===== src/rtl/bias_ram_loader_if.sv =====
// Stream-in / RAM-write-out bundle for the bias RAM loader.
// The slave side is the loader; the master side is the DMA stream source plus the RAM write port.
interface bias_ram_loader_if #(
  parameter int DATA_WIDTH = 128,
  parameter int ADDR_BITS  = 8
);
  logic [DATA_WIDTH-1:0] s_data;
  logic                  s_valid;
  logic                  s_ready;
  logic [ADDR_BITS-1:0]  write_address;
  logic                  write_enable;
  logic [DATA_WIDTH-1:0] write_data;

  modport master (
    output s_data, s_valid,
    input  s_ready, write_address, write_enable, write_data
  );

  modport slave (
    input  s_data, s_valid,
    output s_ready, write_address, write_enable, write_data
  );
endinterface


===== src/rtl/bias_ram_loader.sv =====
// Streams N bias words into the RAM write port, zero-padding odd N to a full 256-bit row.
// Latency: one cycle from stream handshake to write strobe; stream stalls only on s_valid gaps, the RAM never back-pressures.
module bias_ram_loader #(
  parameter int DATA_WIDTH = 128,
  parameter int ADDR_BITS  = 8
) (
  input  logic                 clk,
  input  logic                 rst,
  input  logic                 start,
  input  logic [ADDR_BITS:0]   num_words,
  output logic                 busy,
  output logic                 done,
  bias_ram_loader_if.slave     bus
);

  typedef enum logic [1:0] {
    IDLE = 2'd0,
    LOAD = 2'd1,
    PAD  = 2'd2,
    DONE = 2'd3
  } state_t;

  localparam logic [ADDR_BITS:0] CAP = {1'b1, {ADDR_BITS{1'b0}}};
  localparam logic [ADDR_BITS:0] ONE = {{ADDR_BITS{1'b0}}, 1'b1};

  state_t                  state, state_nxt;
  logic [ADDR_BITS:0]      n_words, n_words_nxt;
  logic [ADDR_BITS:0]      cnt, cnt_nxt;
  logic                    post_done;
  logic                    we_q, we_nxt;
  logic [ADDR_BITS-1:0]    wa_q, wa_nxt;
  logic [DATA_WIDTH-1:0]   wd_q, wd_nxt;
  logic [ADDR_BITS:0]      n_start;
  logic                    accept;
  logic                    last_word;

  assign n_start   = (num_words > CAP) ? CAP : num_words;
  assign accept    = bus.s_valid && (state == LOAD);
  assign last_word = (cnt == (n_words - ONE));

  always_comb begin
    state_nxt   = state;
    n_words_nxt = n_words;
    cnt_nxt     = cnt;
    we_nxt      = 1'b0;
    wa_nxt      = wa_q;
    wd_nxt      = wd_q;
    case (state)
      IDLE: begin
        // post_done marks the IDLE cycle that still counts as busy, so start is ignored there
        if (start && !post_done) begin
          n_words_nxt = n_start;
          cnt_nxt     = '0;
          state_nxt   = (n_start == '0) ? DONE : LOAD;
        end
      end
      LOAD: begin
        if (accept) begin
          we_nxt = 1'b1;
          wa_nxt = cnt[ADDR_BITS-1:0];
          wd_nxt = bus.s_data;
          if (last_word) begin
            state_nxt = n_words[0] ? PAD : DONE;
          end else begin
            cnt_nxt = cnt + ONE;
          end
        end
      end
      PAD: begin
        we_nxt    = 1'b1;
        wa_nxt    = n_words[ADDR_BITS-1:0];
        wd_nxt    = '0;
        state_nxt = DONE;
      end
      DONE: begin
        state_nxt = IDLE;
      end
      default: begin
        state_nxt = IDLE;
      end
    endcase
  end

  always_ff @(posedge clk) begin
    if (rst) begin
      state     <= IDLE;
      n_words   <= '0;
      cnt       <= '0;
      post_done <= 1'b0;
      we_q      <= 1'b0;
      wa_q      <= '0;
      wd_q      <= '0;
    end else begin
      state     <= state_nxt;
      n_words   <= n_words_nxt;
      cnt       <= cnt_nxt;
      post_done <= (state == DONE);
      we_q      <= we_nxt;
      wa_q      <= wa_nxt;
      wd_q      <= wd_nxt;
    end
  end

  assign bus.s_ready       = (state == LOAD);
  assign bus.write_enable  = we_q;
  assign bus.write_address = wa_q;
  assign bus.write_data    = wd_q;
  assign done              = (state == DONE);
  assign busy              = (state != IDLE) || post_done;

endmodule

===== src/flat_wrapper.sv =====
// flat-port wrapper written by rule: the top's interface ports become plain ports
module bias_ram_loader_flat 
#(
  parameter int DATA_WIDTH = 128,
  parameter int ADDR_BITS  = 8
)
  (clk, rst, start, num_words, busy, done, bus_s_data, bus_s_valid, bus_s_ready, bus_write_address, bus_write_enable, bus_write_data);
  bias_ram_loader_if #(.DATA_WIDTH(DATA_WIDTH), .ADDR_BITS(ADDR_BITS)) bus_i ();
  input  logic clk;
  input  logic rst;
  input  logic start;
  input  logic [ADDR_BITS:0] num_words;
  output logic busy;
  output logic done;
  input wire logic [$bits(bus_i.s_data)-1:0] bus_s_data;
  input wire logic [$bits(bus_i.s_valid)-1:0] bus_s_valid;
  output wire logic [$bits(bus_i.s_ready)-1:0] bus_s_ready;
  output wire logic [$bits(bus_i.write_address)-1:0] bus_write_address;
  output wire logic [$bits(bus_i.write_enable)-1:0] bus_write_enable;
  output wire logic [$bits(bus_i.write_data)-1:0] bus_write_data;
  assign bus_i.s_data = bus_s_data;
  assign bus_i.s_valid = bus_s_valid;
  assign bus_s_ready = bus_i.s_ready;
  assign bus_write_address = bus_i.write_address;
  assign bus_write_enable = bus_i.write_enable;
  assign bus_write_data = bus_i.write_data;
  bias_ram_loader #(.DATA_WIDTH(DATA_WIDTH), .ADDR_BITS(ADDR_BITS)) u_core (.clk(clk), .rst(rst), .start(start), .num_words(num_words), .busy(busy), .done(done), .bus(bus_i));
endmodule

===== config.mk =====
export PLATFORM = ihp-sg13g2
export DESIGN_NAME = bias_ram_loader_flat
export DESIGN_NICKNAME = d
export VERILOG_FILES = /design/src/rtl/bias_ram_loader_if.sv /design/src/rtl/bias_ram_loader.sv /design/src/flat_wrapper.sv
export SDC_FILE = /design/constraint.sdc
export NUM_CORES = 1
export LEC_CHECK = 0
export ABC_CLOCK_PERIOD_IN_PS = 1840
export BUFFER_PORTS_ARGS = -buffer_cell sg13g2_buf_2
export CAP_MARGIN = 25
export CORE_ASPECT_RATIO = 1.75
export CORE_MARGIN = 17
export CORE_UTILIZATION = 52
export CTS_BUF_LIST = sg13g2_buf_4
export CTS_CLUSTER_SIZE = 5
export DETAILED_ROUTE_END_ITERATION = 10
export PLACE_DENSITY = 0.83
export SYNTH_ARGS = -nofsm -noshare
export SYNTH_HDL_FRONTEND = slang
export SYNTH_SLANG_ARGS = --single-unit

===== constraint.sdc =====
create_clock -name clk -period 1.84 [get_ports clk]
set_input_delay 0.092 -clock clk [delete_from_list [all_inputs] [get_ports clk]]
set_output_delay 0.092 -clock clk [all_outputs]
set_load 0.05 [all_outputs]

# Word-level counts from Yosys, hierarchy flattened
# Index checks and enable logic that the tools add are counted.
totals:
  reg_bits: 158
  latchBits: 0
  ramBits: 0
  romBits: 0
  input_bits: 141
  out_inout_bits: 140
  elab_cells: 48
  memories: 0
op_classes:
  add_sub_neg: 2
  multipliers: 0
  n_div: 0
  n_lt_le_gt_ge: 1
  n_eq_ne: 8
  shift: 0
  n_mux: 17
  bitwise: 0
  reduce_logical: 13
ops:
  columns: ["op", "count"]
  rows:
  - ["128-bit one-hot mux with 2 select lines", 1]
  - ["128-bit 2-to-1 mux", 1]
  - ["9-bit 2-to-1 mux", 4]
  - ["9-bit one-hot mux with 2 select lines", 1]
  - ["8-bit one-hot mux with 2 select lines", 1]
  - ["9-bit by 1-bit adder with 9-bit output, second input constant", 1]
  - ["9-bit equality test", 1]
  - ["9-bit greater-than comparator, second input constant", 1]
  - ["9-bit logical NOT", 1]
  - ["9-bit by 1-bit subtractor with 9-bit output, second input constant", 1]
  - ["2-bit 2-to-1 mux", 4]
  - ["8-bit 2-to-1 mux", 1]
  - ["2-bit one-hot mux with 4 select lines", 1]
  - ["2-bit by 1-bit inequality test with 1-bit output, second input constant", 3]
  - ["2-bit nonzero test", 3]
  - ["2-bit equality test, second input constant", 2]
  - ["2-bit AND reduction", 2]
  - ["4-bit AND reduction", 1]
  - ["3-bit AND reduction", 1]
  - ["2-bit by 1-bit equality test with 1-bit output, second input constant", 1]
  - ["1-bit logical AND", 2]
  - ["2-bit logical NOT", 1]
  - ["1-bit 2-to-1 mux", 2]
  - ["2-bit inequality test, second input constant", 1]
  - ["3 further kinds", 3]

# Depth between registers and ports, before layout
# Gate-level depths: netlist (run 1).
depth:
  depth_word: 6
  mapped_depth: 9
  mapped_depth_nobuf: 7

# Worst setup path after synthesis (run 1)
# Ideal clock, no wire load.
synth_timing:
  path_kind: "reg-to-reg"
  start: "register u_core.n_words[0]"
  end: "register u_core.cnt[8]"
  setup_ns: 0.139
  arrival_ns: 1.229
  required_time_ns: 1.701
  slack_ns: 0.472
  stages_incl_launch_ff: 10
  n_path_buf: 2
  period_less_slack_ns: 1.368
  path_cell_list: "dfrbpq_1 -> buf_16 -> nor4_2 -> xnor2_1 -> a221oi_1 -> nor3_1 -> and2_1 -> buf_2 -> or3_1 -> a221oi_1"
synth_via:
  elab_chain_len: 4
synth_lines:
  columns: ["item", "line_no", "source"]
  rows:
  - ["start, declared", "bias_ram_loader.sv:27", "logic [ADDR_BITS:0] n_words, n_words_nxt;"]
  - ["start signal, assigned", "bias_ram_loader.sv:95", "n_words <= n_words_nxt;"]
  - ["9-bit by 1-bit subtractor with 9-bit output", "bias_ram_loader.sv:39", "assign last_word = (cnt == (n_words - ONE));"]
  - ["9-bit equality test", "bias_ram_loader.sv:39", null]
  - ["2-bit inequality test (no line)", null, null]
  - ["4-bit AND reduction (no line)", null, null]
  - ["end signal, assigned", "bias_ram_loader.sv:96", "cnt <= cnt_nxt;"]
  - ["end, declared", "bias_ram_loader.sv:28", "logic [ADDR_BITS:0] cnt, cnt_nxt;"]
# No other way between the ends.
# A chain may end at the register's enable or synchronous reset.

# Worst setup path in the final report (run 1)
layout_timing:
  start: "register u_core.state[0]"
  end: "register u_core.wd_q[71] (netlist: u_core.bus.write_data[71])"
layout_via:
  elab_chain_len: 4
layout_lines:
  columns: ["item", "line_no", "source"]
  rows:
  - ["start, declared", "bias_ram_loader.sv:26", "state_t state, state_nxt;"]
  - ["start signal, assigned", "bias_ram_loader.sv:94", "state <= state_nxt;"]
  - ["2-bit by 1-bit equality test with 1-bit output", "bias_ram_loader.sv:38, bias_ram_loader.sv:48", null]
  - ["1-bit logical AND", "bias_ram_loader.sv:38", "assign accept = bus.s_valid && (state == LOAD);"]
  - ["2-bit by 1-bit inequality test with 1-bit output (no line)", null, null]
  - ["2-bit AND reduction (no line)", null, null]
  - ["end signal, assigned", "bias_ram_loader.sv:100", "wd_q <= wd_nxt;"]
  - ["end, declared", "bias_ram_loader.sv:32", "logic [DATA_WIDTH-1:0] wd_q, wd_nxt;"]
# Several ways; a longest one is shown, not always the timed one.

==> results.ini, run 1 <==
[run_status]
result_of_the_run = finished with violations
violated_checks = max-fanout violations

[sta]
post-route-worst-setup-slack_ns = 0.2108
number_of_max_fanout_violations_in_the_final_report = 1
grt_setup_unrepaired = no
totalNegativeSetupSlack_ns = 0
period_share_pct = 88.54
worst_hold_margin_ns = 0.05666
fmax_mhz = 613.8
timing.max_slew.rel_slack_pct = 89.08
finalClockSkew_ns = 0.01676
transition_at_the_pin_with_the_smallest_max_transition_slack_ns = 0.2737
setup_violations = 0
final.min_clock_period_ns = 1.629
timing_max_transition_violations_final = 0
finalHoldViolations = 0

[power]
total_power_mw = 7.857
vdd_ir_drop_max_mv = 10.57
power_density_mw_per_mm2 = 387.5
leakage_nw = 479.5

[setup_path]
critical_path_peak_fanout = 8
end_kind = flop
critical-path-max-stage-delay_ns = 0.22
criticalPathCategory = reg2reg
crit_chain = inv_1 > nor2_1 > and2_1 > buf_1 > buf_1 > buf_1 > nand2_1 > a21oi_1
worst_path_max_delay_cell = and2_1
critical_path_arrival_ns = 1.87
setup.worst_path.start_class = flop
crit_top_cell = buf_1
critPathRequiredTime_ns = 2.08

[drt]
vias = 8596
routedWlPerCell_um = 28.91
dr.pass1.iters = 4
postRouteWirelength_um = 42320
detail-route-antenna-nets = 0
viasPerCell = 5.872
drtIter0Drc = 730
route.detailed.drc = 0

[final_layout]
synthToLayoutAreaGrowth_pct = 50.73
final_cell_utilization_of_the_core_pct = 80.63
final-instance-count-excl-fill = 1464
final_net_count = 1605
final_cell_area_mm2 = 0.02028
layout.filler_cells = 906
drive_above_1_share_pct = 23.50
antenna_cells = 0

[global_routing]
number_of_antenna_violations_at_the_first_check_in_global_routing = 0
globalRouteTotalUtil_pct = 14.63
grt_pass1_vias = 8332
grt_pass1_wl_um = 63270
grt_overflow = 0
maximum_number_of_pins_on_one_net_before_global_route_repair = 17

[yosys]
syn_area_per_cell_um2 = 16.63
synth_area_mm2 = 0.01345
ys_top_cells_by_area = dfrbpq_1, a21oi_1, nand3_1
ys.warnings.count = 1
synth-seq-cells = 158
ys.flop_type = dfrbpq_1
syn-instance-count = 809
synth.lib_cells_used.distinct = 32
synth_top_cells_by_count = nand2_1, dfrbpq_1, a21oi_1
yosys.cell_count.top_type = nand2_1
synth-seq-area-share_pct = 57.54
synth_top_area_share_pct = 57.54
post-synth-top-area-cell = dfrbpq_1

[floorplan]
initial_utilization_pct = 53.49
count_of_inserted_tapcells = 0
die-height_um = 246.8
i_o_pin_total = 281
die_x_um = 155.6
die_area_mm2 = 0.03839
num_rows = 55
coreArea_mm2 = 0.02515

[clock_network]
cts_tree = done
clock-sinks = 158
path_clk_slew_ns = 0.04
post-cts-setup-buffer-count = 0
clock_tree.root_cell = buf_4
cts-root-to-sink-buffers = 3
insertion_delay_ns = 0.39
clock_buffers_created_by_tritoncts = 49
cts.htree.levels = 5

[placed_design]
dpl-instance-area_mm2 = 0.01722
io_buffer_count = 280
place_ws_ns = 0.3721
gp_congestion = 0.5457
dpl.cell_count = 1270
place_hpwl_um = 26850

[flow_run]
max_cap_violations = 0

[min_path]
hold_class = in2reg

-- kinds of logic after synthesis --
group                  synth area share, %
AO/OA/AOI/OAI                        12.23
XOR/XNOR                            0.6474
buffers and inverters                5.436
flip-flops                           57.54
multiplexers                        0.4046
other                              0.05395
AND/OR/NAND/NOR                      23.68
-- flip-flops by register name (all words and copies together) (netlist names) --
register	flops
u_core.bus.write_address	8
u_core.state	2
u_core.n_words	9
u_core.post_done	1
u_core.bus.write_data	128
u_core.cnt	9
u_core.bus.write_enable	1
-- area by class of cell --
cell class / instances / area, um2 / area share (%)
Clock buffer: 49 / 711.2 / 3.508
Sequential cell: 158 / 7740 / 38.17
Inverter: 11 / 59.88 / 0.2953
Clock inverter: 2 / 10.89 / 0.05369
Timing Repair Buffer: 525 / 5634 / 27.79
Tie cell: 158 / 1147 / 5.655
Multi-Input combinational cell: 561 / 4973 / 24.53
-- worst max-delay path, delay by kind of cell (launching register included) --
family / cells / cell delay (ns)
buffers and inverters: 4 / 0.69
and+or+nand+nor: 3 / 0.49
DFF: 1 / 0.21
AOI/OAI and AO/OA: 1 / 0.10
-- path summary, 6_finish.rpt --
| kind | end | depth (start not counted) | slack [ns] | from |
|---|---|---|---|---|
| min reg2reg | u_core.bus.write_data[127] | 2 | 0.30 | u_core.bus.write_data[127] |
| max reg2reg | u_core.bus.write_data[71] | 8 | 0.21 | u_core.state[0] |
| max | u_core.bus.write_data[71] | 8 | 0.21 | u_core.state[0] |
| min | u_core.state[0] | 4 | 0.06 | start |
-- layer usage --
metal / routed length (um) / share of wire, % / GRT usage, % / vias up
Metal2: 23280 / 55 / 40.83 / 4082
Metal1: - / - / - / 4052
Metal4: 3085 / 7.3 / 1.268 / 5
Metal3: 15930 / 38 / 18.79 / 457
Metal5: 27 / 0.064 / 0 / -
-- timing repair --
item                                    CTS  global route
gates resized for setup                   0             0
endpoints found under the setup margin    0             0
endpoints found under the hold margin   138             2
hold buffers                            142             1
-- placed cells by master (no fill, tap or decap), drive strengths merged --
master,n
a21o,6
tiehi,158
nor2,20
and4,1
o21ai,11
nor3,11
or4,2
mux2,3
inv,13
nand3,139
nor2b,6
a21oi,149
or3,1
nand3b,10
xor2,3
nand4,1
and2,11
dfrbpq,158
nand2,167
nand2b,4
dlygate4sd3,143
a22oi,1
xnor2,3
a221oi,7
nor4,5
buf,431
-- where the power goes --
group	internal, mW	switching, mW
combinational	0.430	0.643
clock	0.977	0.927
sequential	4.82	0.0592
total	6.23	1.63
Power figures use the tool's default switching activity.
==> run 2: changes to the inputs <==
Settings changed: CTS_BUF_LIST sg13g2_buf_4 to sg13g2_buf_8, REMOVE_ABC_BUFFERS set to 1.
==> run 2 against run 1 <==
The flow still finishes with violations (max-fanout violations). Clock power is 60% higher. Critical path depth stayed put. Routed wire length is 1.3% lower. Register-to-register slack better by 0.05 ns. Critical endpoint is now u_core.bus.write_data[62]. Sequential cell count stayed put.
==> results.ini, run 2 (synthesized netlist as in run 1, its figures left out) <==
[run_status]
result_of_the_run = finished with violations  ; unchanged
violated_checks = max-fanout violations  ; unchanged

[clock_network]
clock_buffers_created_by_tritoncts = 49  ; unchanged
insertion_delay_ns = 0.30  ; was 0.39 ns
clock_tree.root_cell = buf_8  ; was buf_4
path_clk_slew_ns = 0.03  ; was 0.04 ns
clock-sinks = 158  ; unchanged
cts_tree = done  ; unchanged
cts-root-to-sink-buffers = 3  ; unchanged
cts_repair_resize_count = 0  ; unchanged
post-cts-setup-buffer-count = 0  ; unchanged
cts.htree.levels = 5  ; unchanged

[setup_path]
setup.worst_path.start_class = flop  ; unchanged
criticalPathCategory = reg2reg  ; unchanged
critPathRequiredTime_ns = 2.01  ; was 2.08 ns
end_kind = flop  ; unchanged
critical_path_arrival_ns = 1.75  ; was 1.87 ns
critical_path_peak_fanout = 8  ; unchanged

[placed_design]
dpl.cell_count = 1274  ; was 1270
place_ws_ns = 0.3594  ; was 0.3721 ns
place_hpwl_um = 26380  ; was 26850 um
gp_congestion = 0.5389  ; was 0.5457
dpl-instance-area_mm2 = 0.01726  ; was 0.01722 mm2
io_buffer_count = 280  ; unchanged

[drt]
postRouteWirelength_um = 41760  ; was 42320 um
route.layer.metal2.wl_um = 22690  ; was 23280 um
detail-route-antenna-nets = 0  ; unchanged
viasPerCell = 5.878  ; was 5.872
dr.pass1.iters = 5  ; was 4
route.detailed.drc = 0  ; unchanged
vias = 8588  ; was 8596
routedWlPerCell_um = 28.58  ; was 28.91 um
metal3RoutedLength_um = 15800  ; was 15930 um
drtIter0Drc = 770  ; was 730
route.metal4.wl_um = 3209  ; was 3085 um

[final_layout]
final_net_count = 1602  ; was 1605
final_cell_utilization_of_the_core_pct = 82.11  ; was 80.63%
antenna_cells = 0  ; unchanged
layout.cells.most_common_list = buf_2, nand2_1, dfrbpq_1, tiehi, a21oi_1  ; unchanged
final-instance-count-excl-fill = 1461  ; was 1464
largest_register_ff_count = 128  ; unchanged
drive_above_1_share_pct = 23.68  ; was 23.50%
synthToLayoutAreaGrowth_pct = 53.51  ; was 50.73%
layout_commonest_cell = buf_2  ; unchanged
final_cell_area_mm2 = 0.02065  ; was 0.02028 mm2

[sta]
timing.max_slew.rel_slack_pct = 87.52  ; was 89.08%
number_of_max_fanout_violations_in_the_final_report = 1  ; unchanged
transition_at_the_pin_with_the_smallest_max_transition_slack_ns = 0.3129  ; was 0.2737 ns
timing_max_transition_violations_final = 0  ; unchanged
setup_violations = 0  ; unchanged
fmax_mhz = 632.7  ; was 613.8 MHz
grt_setup_unrepaired = no  ; unchanged
totalNegativeSetupSlack_ns = 0  ; unchanged
final.min_clock_period_ns = 1.581  ; was 1.629 ns
worst_hold_margin_ns = 0.01869  ; was 0.05666 ns
finalClockSkew_ns = 0.008221  ; was 0.01676 ns
post-route-worst-setup-slack_ns = 0.2594  ; was 0.2108 ns
finalHoldViolations = 0  ; unchanged
period_share_pct = 85.90  ; was 88.54%

[flow_run]
max_cap_violations = 0  ; unchanged

[power]
vdd_ir_drop_max_mv = 10.53  ; was 10.57 mV
total_power_mw = 9.014  ; was 7.857 mW
power_density_mw_per_mm2 = 436.5  ; was 387.5 mW/mm2
leakage_nw = 477.2  ; was 479.5 nW

[global_routing]
grt_overflow = 0  ; unchanged
grt_pass1_vias = 8289  ; was 8332
maximum_number_of_pins_on_one_net_before_global_route_repair = 17  ; unchanged
number_of_antenna_violations_at_the_first_check_in_global_routing = 0  ; unchanged
globalRouteTotalUtil_pct = 14.56  ; was 14.63%
grt_pass1_wl_um = 63260  ; was 63270 um

[floorplan]
num_rows = 55  ; unchanged
die_area_mm2 = 0.03839  ; unchanged
i_o_pin_total = 281  ; unchanged
coreArea_mm2 = 0.02515  ; unchanged
die-height_um = 246.8  ; unchanged
die_x_um = 155.6  ; unchanged
count_of_inserted_tapcells = 0  ; unchanged
initial_utilization_pct = 53.49  ; unchanged

[min_path]
hold_class = in2reg  ; unchanged

-- run 2: cell types whose count changed in the layout (fill, tap and decap cells not counted), sizes merged --
cell,previous run,this run
buf,431,435
dlygate4sd3,143,136
-- run 2: per-layer routing --
layer	vias to the layer above	global-route usage, %	part of all wire (%)
Metal4	16	0.9916	7.7
Metal3	499	18.56	38
Metal2	4032	41.08	54
Metal1	4041	-	-
Metal5	-	0	0.15
-- run 2: critical path, cell delays in order (launching register included) --
cell and delay [ns]:
dfrbpq_1 0.20, inv_1 0.09, nor2_1 0.15, and2_1 0.25, buf_1 0.17, buf_1 0.18, buf_1 0.20, nand2_1 0.11
a21oi_1 0.10
-- run 2: area by class of cell --
class | count | area, um2
Clock buffer | 49 | 1156
Clock inverter | 2 | 10.89
Fill cell | 843 | 4498
Inverter | 11 | 59.88
Multi-Input combinational cell | 561 | 4973
Sequential cell | 158 | 7740
Tie cell | 158 | 1147
Timing Repair Buffer | 522 | 5563
-- run 2: path summary, 6_finish.rpt --
check,slack [ns],endpoint,start,depth (start not counted)
worst max-delay path,0.26,u_core.bus.write_data[62],u_core.state[0],8
worst min-delay path,0.02,u_core.bus.write_data[90],bus_s_data[90],3
worst max register to register,0.26,u_core.bus.write_data[62],u_core.state[0],8
worst min register to register,0.30,u_core.bus.write_data[107],u_core.bus.write_data[107],2
-- run 2: repair_timing --
action | CTS | global route
endpoints found under the hold margin | 135 | 0
hold buffers | 136 | 0
setup endpoints to repair | 0 | 0
-- run 2: where the power goes --
part           switching [mW]  internal (mW)
Sequential             0.0588           4.84
Clock                    1.09           1.95
Combinational           0.645          0.426
Total                    1.80           7.22
==> run 3: changes to the inputs <==
Settings changed: ABC_CLOCK_PERIOD_IN_PS 1840 to 1700, CORE_ASPECT_RATIO 1.75 to not set, CTS_BUF_LIST sg13g2_buf_8 to sg13g2_buf_4.
Clock period 1.84 ns to 1.7 ns, I/O delays scaled along.
==> run 3 against run 2 <==
The flow still finishes with violations (max-fanout violations). Utilization fell by 2.0 points. Highest routed layer unchanged. Critical path depth fell by 1. Global-route usage rose by 0.84 points. Clock-buffer cell count did not move. Clock skew rose by 0.0062 ns. Critical endpoint is now u_core.bus.write_data[123]. Cell count rose by 0.82%. Sequential share of layout area rose by 0.49 points.
==> results.ini, run 3 (synthesized netlist as in run 1, its figures left out) <==
[final_layout]
layout.cells.most_common_list = buf_2, nand2_1, dfrbpq_1, tiehi, a21oi_1  ; unchanged
largest_register_ff_count = 128  ; unchanged
final_net_count = 1614  ; was 1602
drive_above_1_share_pct = 23.69  ; was 23.68%
final_cell_utilization_of_the_core_pct = 80.08  ; was 82.11%
antenna_cells = 0  ; unchanged
synthToLayoutAreaGrowth_pct = 51.51  ; was 53.51%
layout_commonest_cell = buf_2  ; unchanged

[placed_design]
place_ws_ns = 0.08191  ; was 0.3594 ns
io_buffer_count = 280  ; unchanged
place_hpwl_um = 26800  ; was 26380 um
gp_congestion = 0.6356  ; was 0.5389

[sta]
timing.max_slew.rel_slack_pct = 86.20  ; was 87.52%
period_share_pct = 92.87  ; was 85.90%
transition_at_the_pin_with_the_smallest_max_transition_slack_ns = 0.3461  ; was 0.3129 ns
final.min_clock_period_ns = 1.579  ; was 1.581 ns
finalClockSkew_ns = 0.01439  ; was 0.008221 ns
finalHoldViolations = 0  ; unchanged
fmax_mhz = 633.4  ; was 632.7 MHz
timing_max_transition_violations_final = 0  ; unchanged
setup_violations = 0  ; unchanged
number_of_max_fanout_violations_in_the_final_report = 1  ; unchanged
totalNegativeSetupSlack_ns = 0  ; unchanged
post-route-worst-setup-slack_ns = 0.1212  ; was 0.2594 ns
grt_setup_unrepaired = no  ; unchanged

[clock_network]
cts-root-to-sink-buffers = 3  ; unchanged
path_clk_slew_ns = 0.04  ; was 0.03 ns
post-cts-setup-buffer-count = 0  ; unchanged
cts_tree = done  ; unchanged
insertion_delay_ns = 0.41  ; was 0.30 ns
clock_buffers_created_by_tritoncts = 49  ; unchanged
clock_tree.root_cell = buf_4  ; was buf_8
clock-sinks = 158  ; unchanged
cts.htree.levels = 5  ; unchanged

[floorplan]
num_rows = 42  ; was 55
count_of_inserted_tapcells = 0  ; unchanged
die-height_um = 194.8  ; was 246.8 um
initial_utilization_pct = 52.85  ; was 53.49%
die_x_um = 194.8  ; was 155.6 um
coreArea_mm2 = 0.02545  ; was 0.02515 mm2
die_area_mm2 = 0.03796  ; was 0.03839 mm2
i_o_pin_total = 281  ; unchanged

[power]
leakage_nw = 503.0  ; was 477.2 nW
power_density_mw_per_mm2 = 419.8  ; was 436.5 mW/mm2
total_power_mw = 8.556  ; was 9.014 mW
vdd_ir_drop_max_mv = 3.490  ; was 10.53 mV

[drt]
vias = 8836  ; was 8588
dr.pass1.iters = 6  ; was 5
routedWlPerCell_um = 30.27  ; was 28.58 um
viasPerCell = 5.999  ; was 5.878
postRouteWirelength_um = 44580  ; was 41760 um
route.detailed.drc = 0  ; unchanged
drtIter0Drc = 704  ; was 770
detail-route-antenna-nets = 0  ; unchanged

[global_routing]
number_of_antenna_violations_at_the_first_check_in_global_routing = 0  ; unchanged
grt_pass1_wl_um = 66480  ; was 63260 um
grt_pass1_vias = 8696  ; was 8289
grt_overflow = 0  ; unchanged
globalRouteTotalUtil_pct = 15.40  ; was 14.56%
maximum_number_of_pins_on_one_net_before_global_route_repair = 17  ; unchanged

[run_status]
violated_checks = max-fanout violations  ; unchanged
result_of_the_run = finished with violations  ; unchanged

[setup_path]
critPathRequiredTime_ns = 1.96  ; was 2.01 ns
criticalPathCategory = reg2reg  ; unchanged
critical_path_arrival_ns = 1.84  ; was 1.75 ns
critical_path_peak_fanout = 8  ; unchanged
setup.worst_path.start_class = flop  ; unchanged
end_kind = flop  ; unchanged

[flow_run]
max_cap_violations = 0  ; unchanged

[min_path]
hold_class = in2reg  ; unchanged

[run 3: critical path: stages (launching register included)]
cell and delay, ns:
dfrbpq_1 0.21, inv_1 0.09, nor2_1 0.21, and2_2 0.25, buf_1 0.20, buf_1 0.25
nand2_1 0.14, a21oi_1 0.09
[run 3: what timing repair did]
item,4_1_cts,5_1_grt
hold buffers,140,0
setup endpoints to repair,0,54
hold endpoints to repair,138,0
resized for setup,0,5
[run 3: per-stage QoR]
step / hold slack (ns) / cell area, um2 / std cells
final: 0.02968 / 20380 / 1473
after global routing: 0.01521 / 20380 / 1473
after global placement: 0.2555 / 17360 / 1281
after detailed placement: 0.2588 / 17360 / 1282
after CTS: 0.001548 / 20370 / 1473
after floorplan: 0.1377 / 13920 / 888
[run 3: worst paths after layout]
kind | from | slack, ns | to | depth (start not counted)
max | u_core.state[0] | 0.12 | u_core.bus.write_data[123] | 7
min | num_words[8] | 0.03 | u_core.n_words[8] | 4
max reg2reg | u_core.state[0] | 0.12 | u_core.bus.write_data[123] | 7
min reg2reg | u_core.bus.write_data[119] | 0.30 | u_core.bus.write_data[119] | 2
[run 3: layer usage]
layer	wire length, um	vias up	GRT usage [%]
Metal2	22150	4155	39.93
Metal1	-	4066	-
Metal5	48	-	0
Metal4	4563	9	2.499
Metal3	17820	606	21.63
[run 3: power by group]
group	switching, mW	internal, mW
Clock	1.02	1.06
Combinational	0.716	0.475
Sequential	0.0687	5.22
Total	1.81	6.75
[run 3: layout make-up]
class                           count  area, um2
Multi-Input combinational cell    561       4975
Clock inverter                      2      10.89
Inverter                           11      59.88
Tie cell                          158       1147
Fill cell                         885       5071
Clock buffer                       49      711.2
Sequential cell                   158       7740
Timing Repair Buffer              534       5737
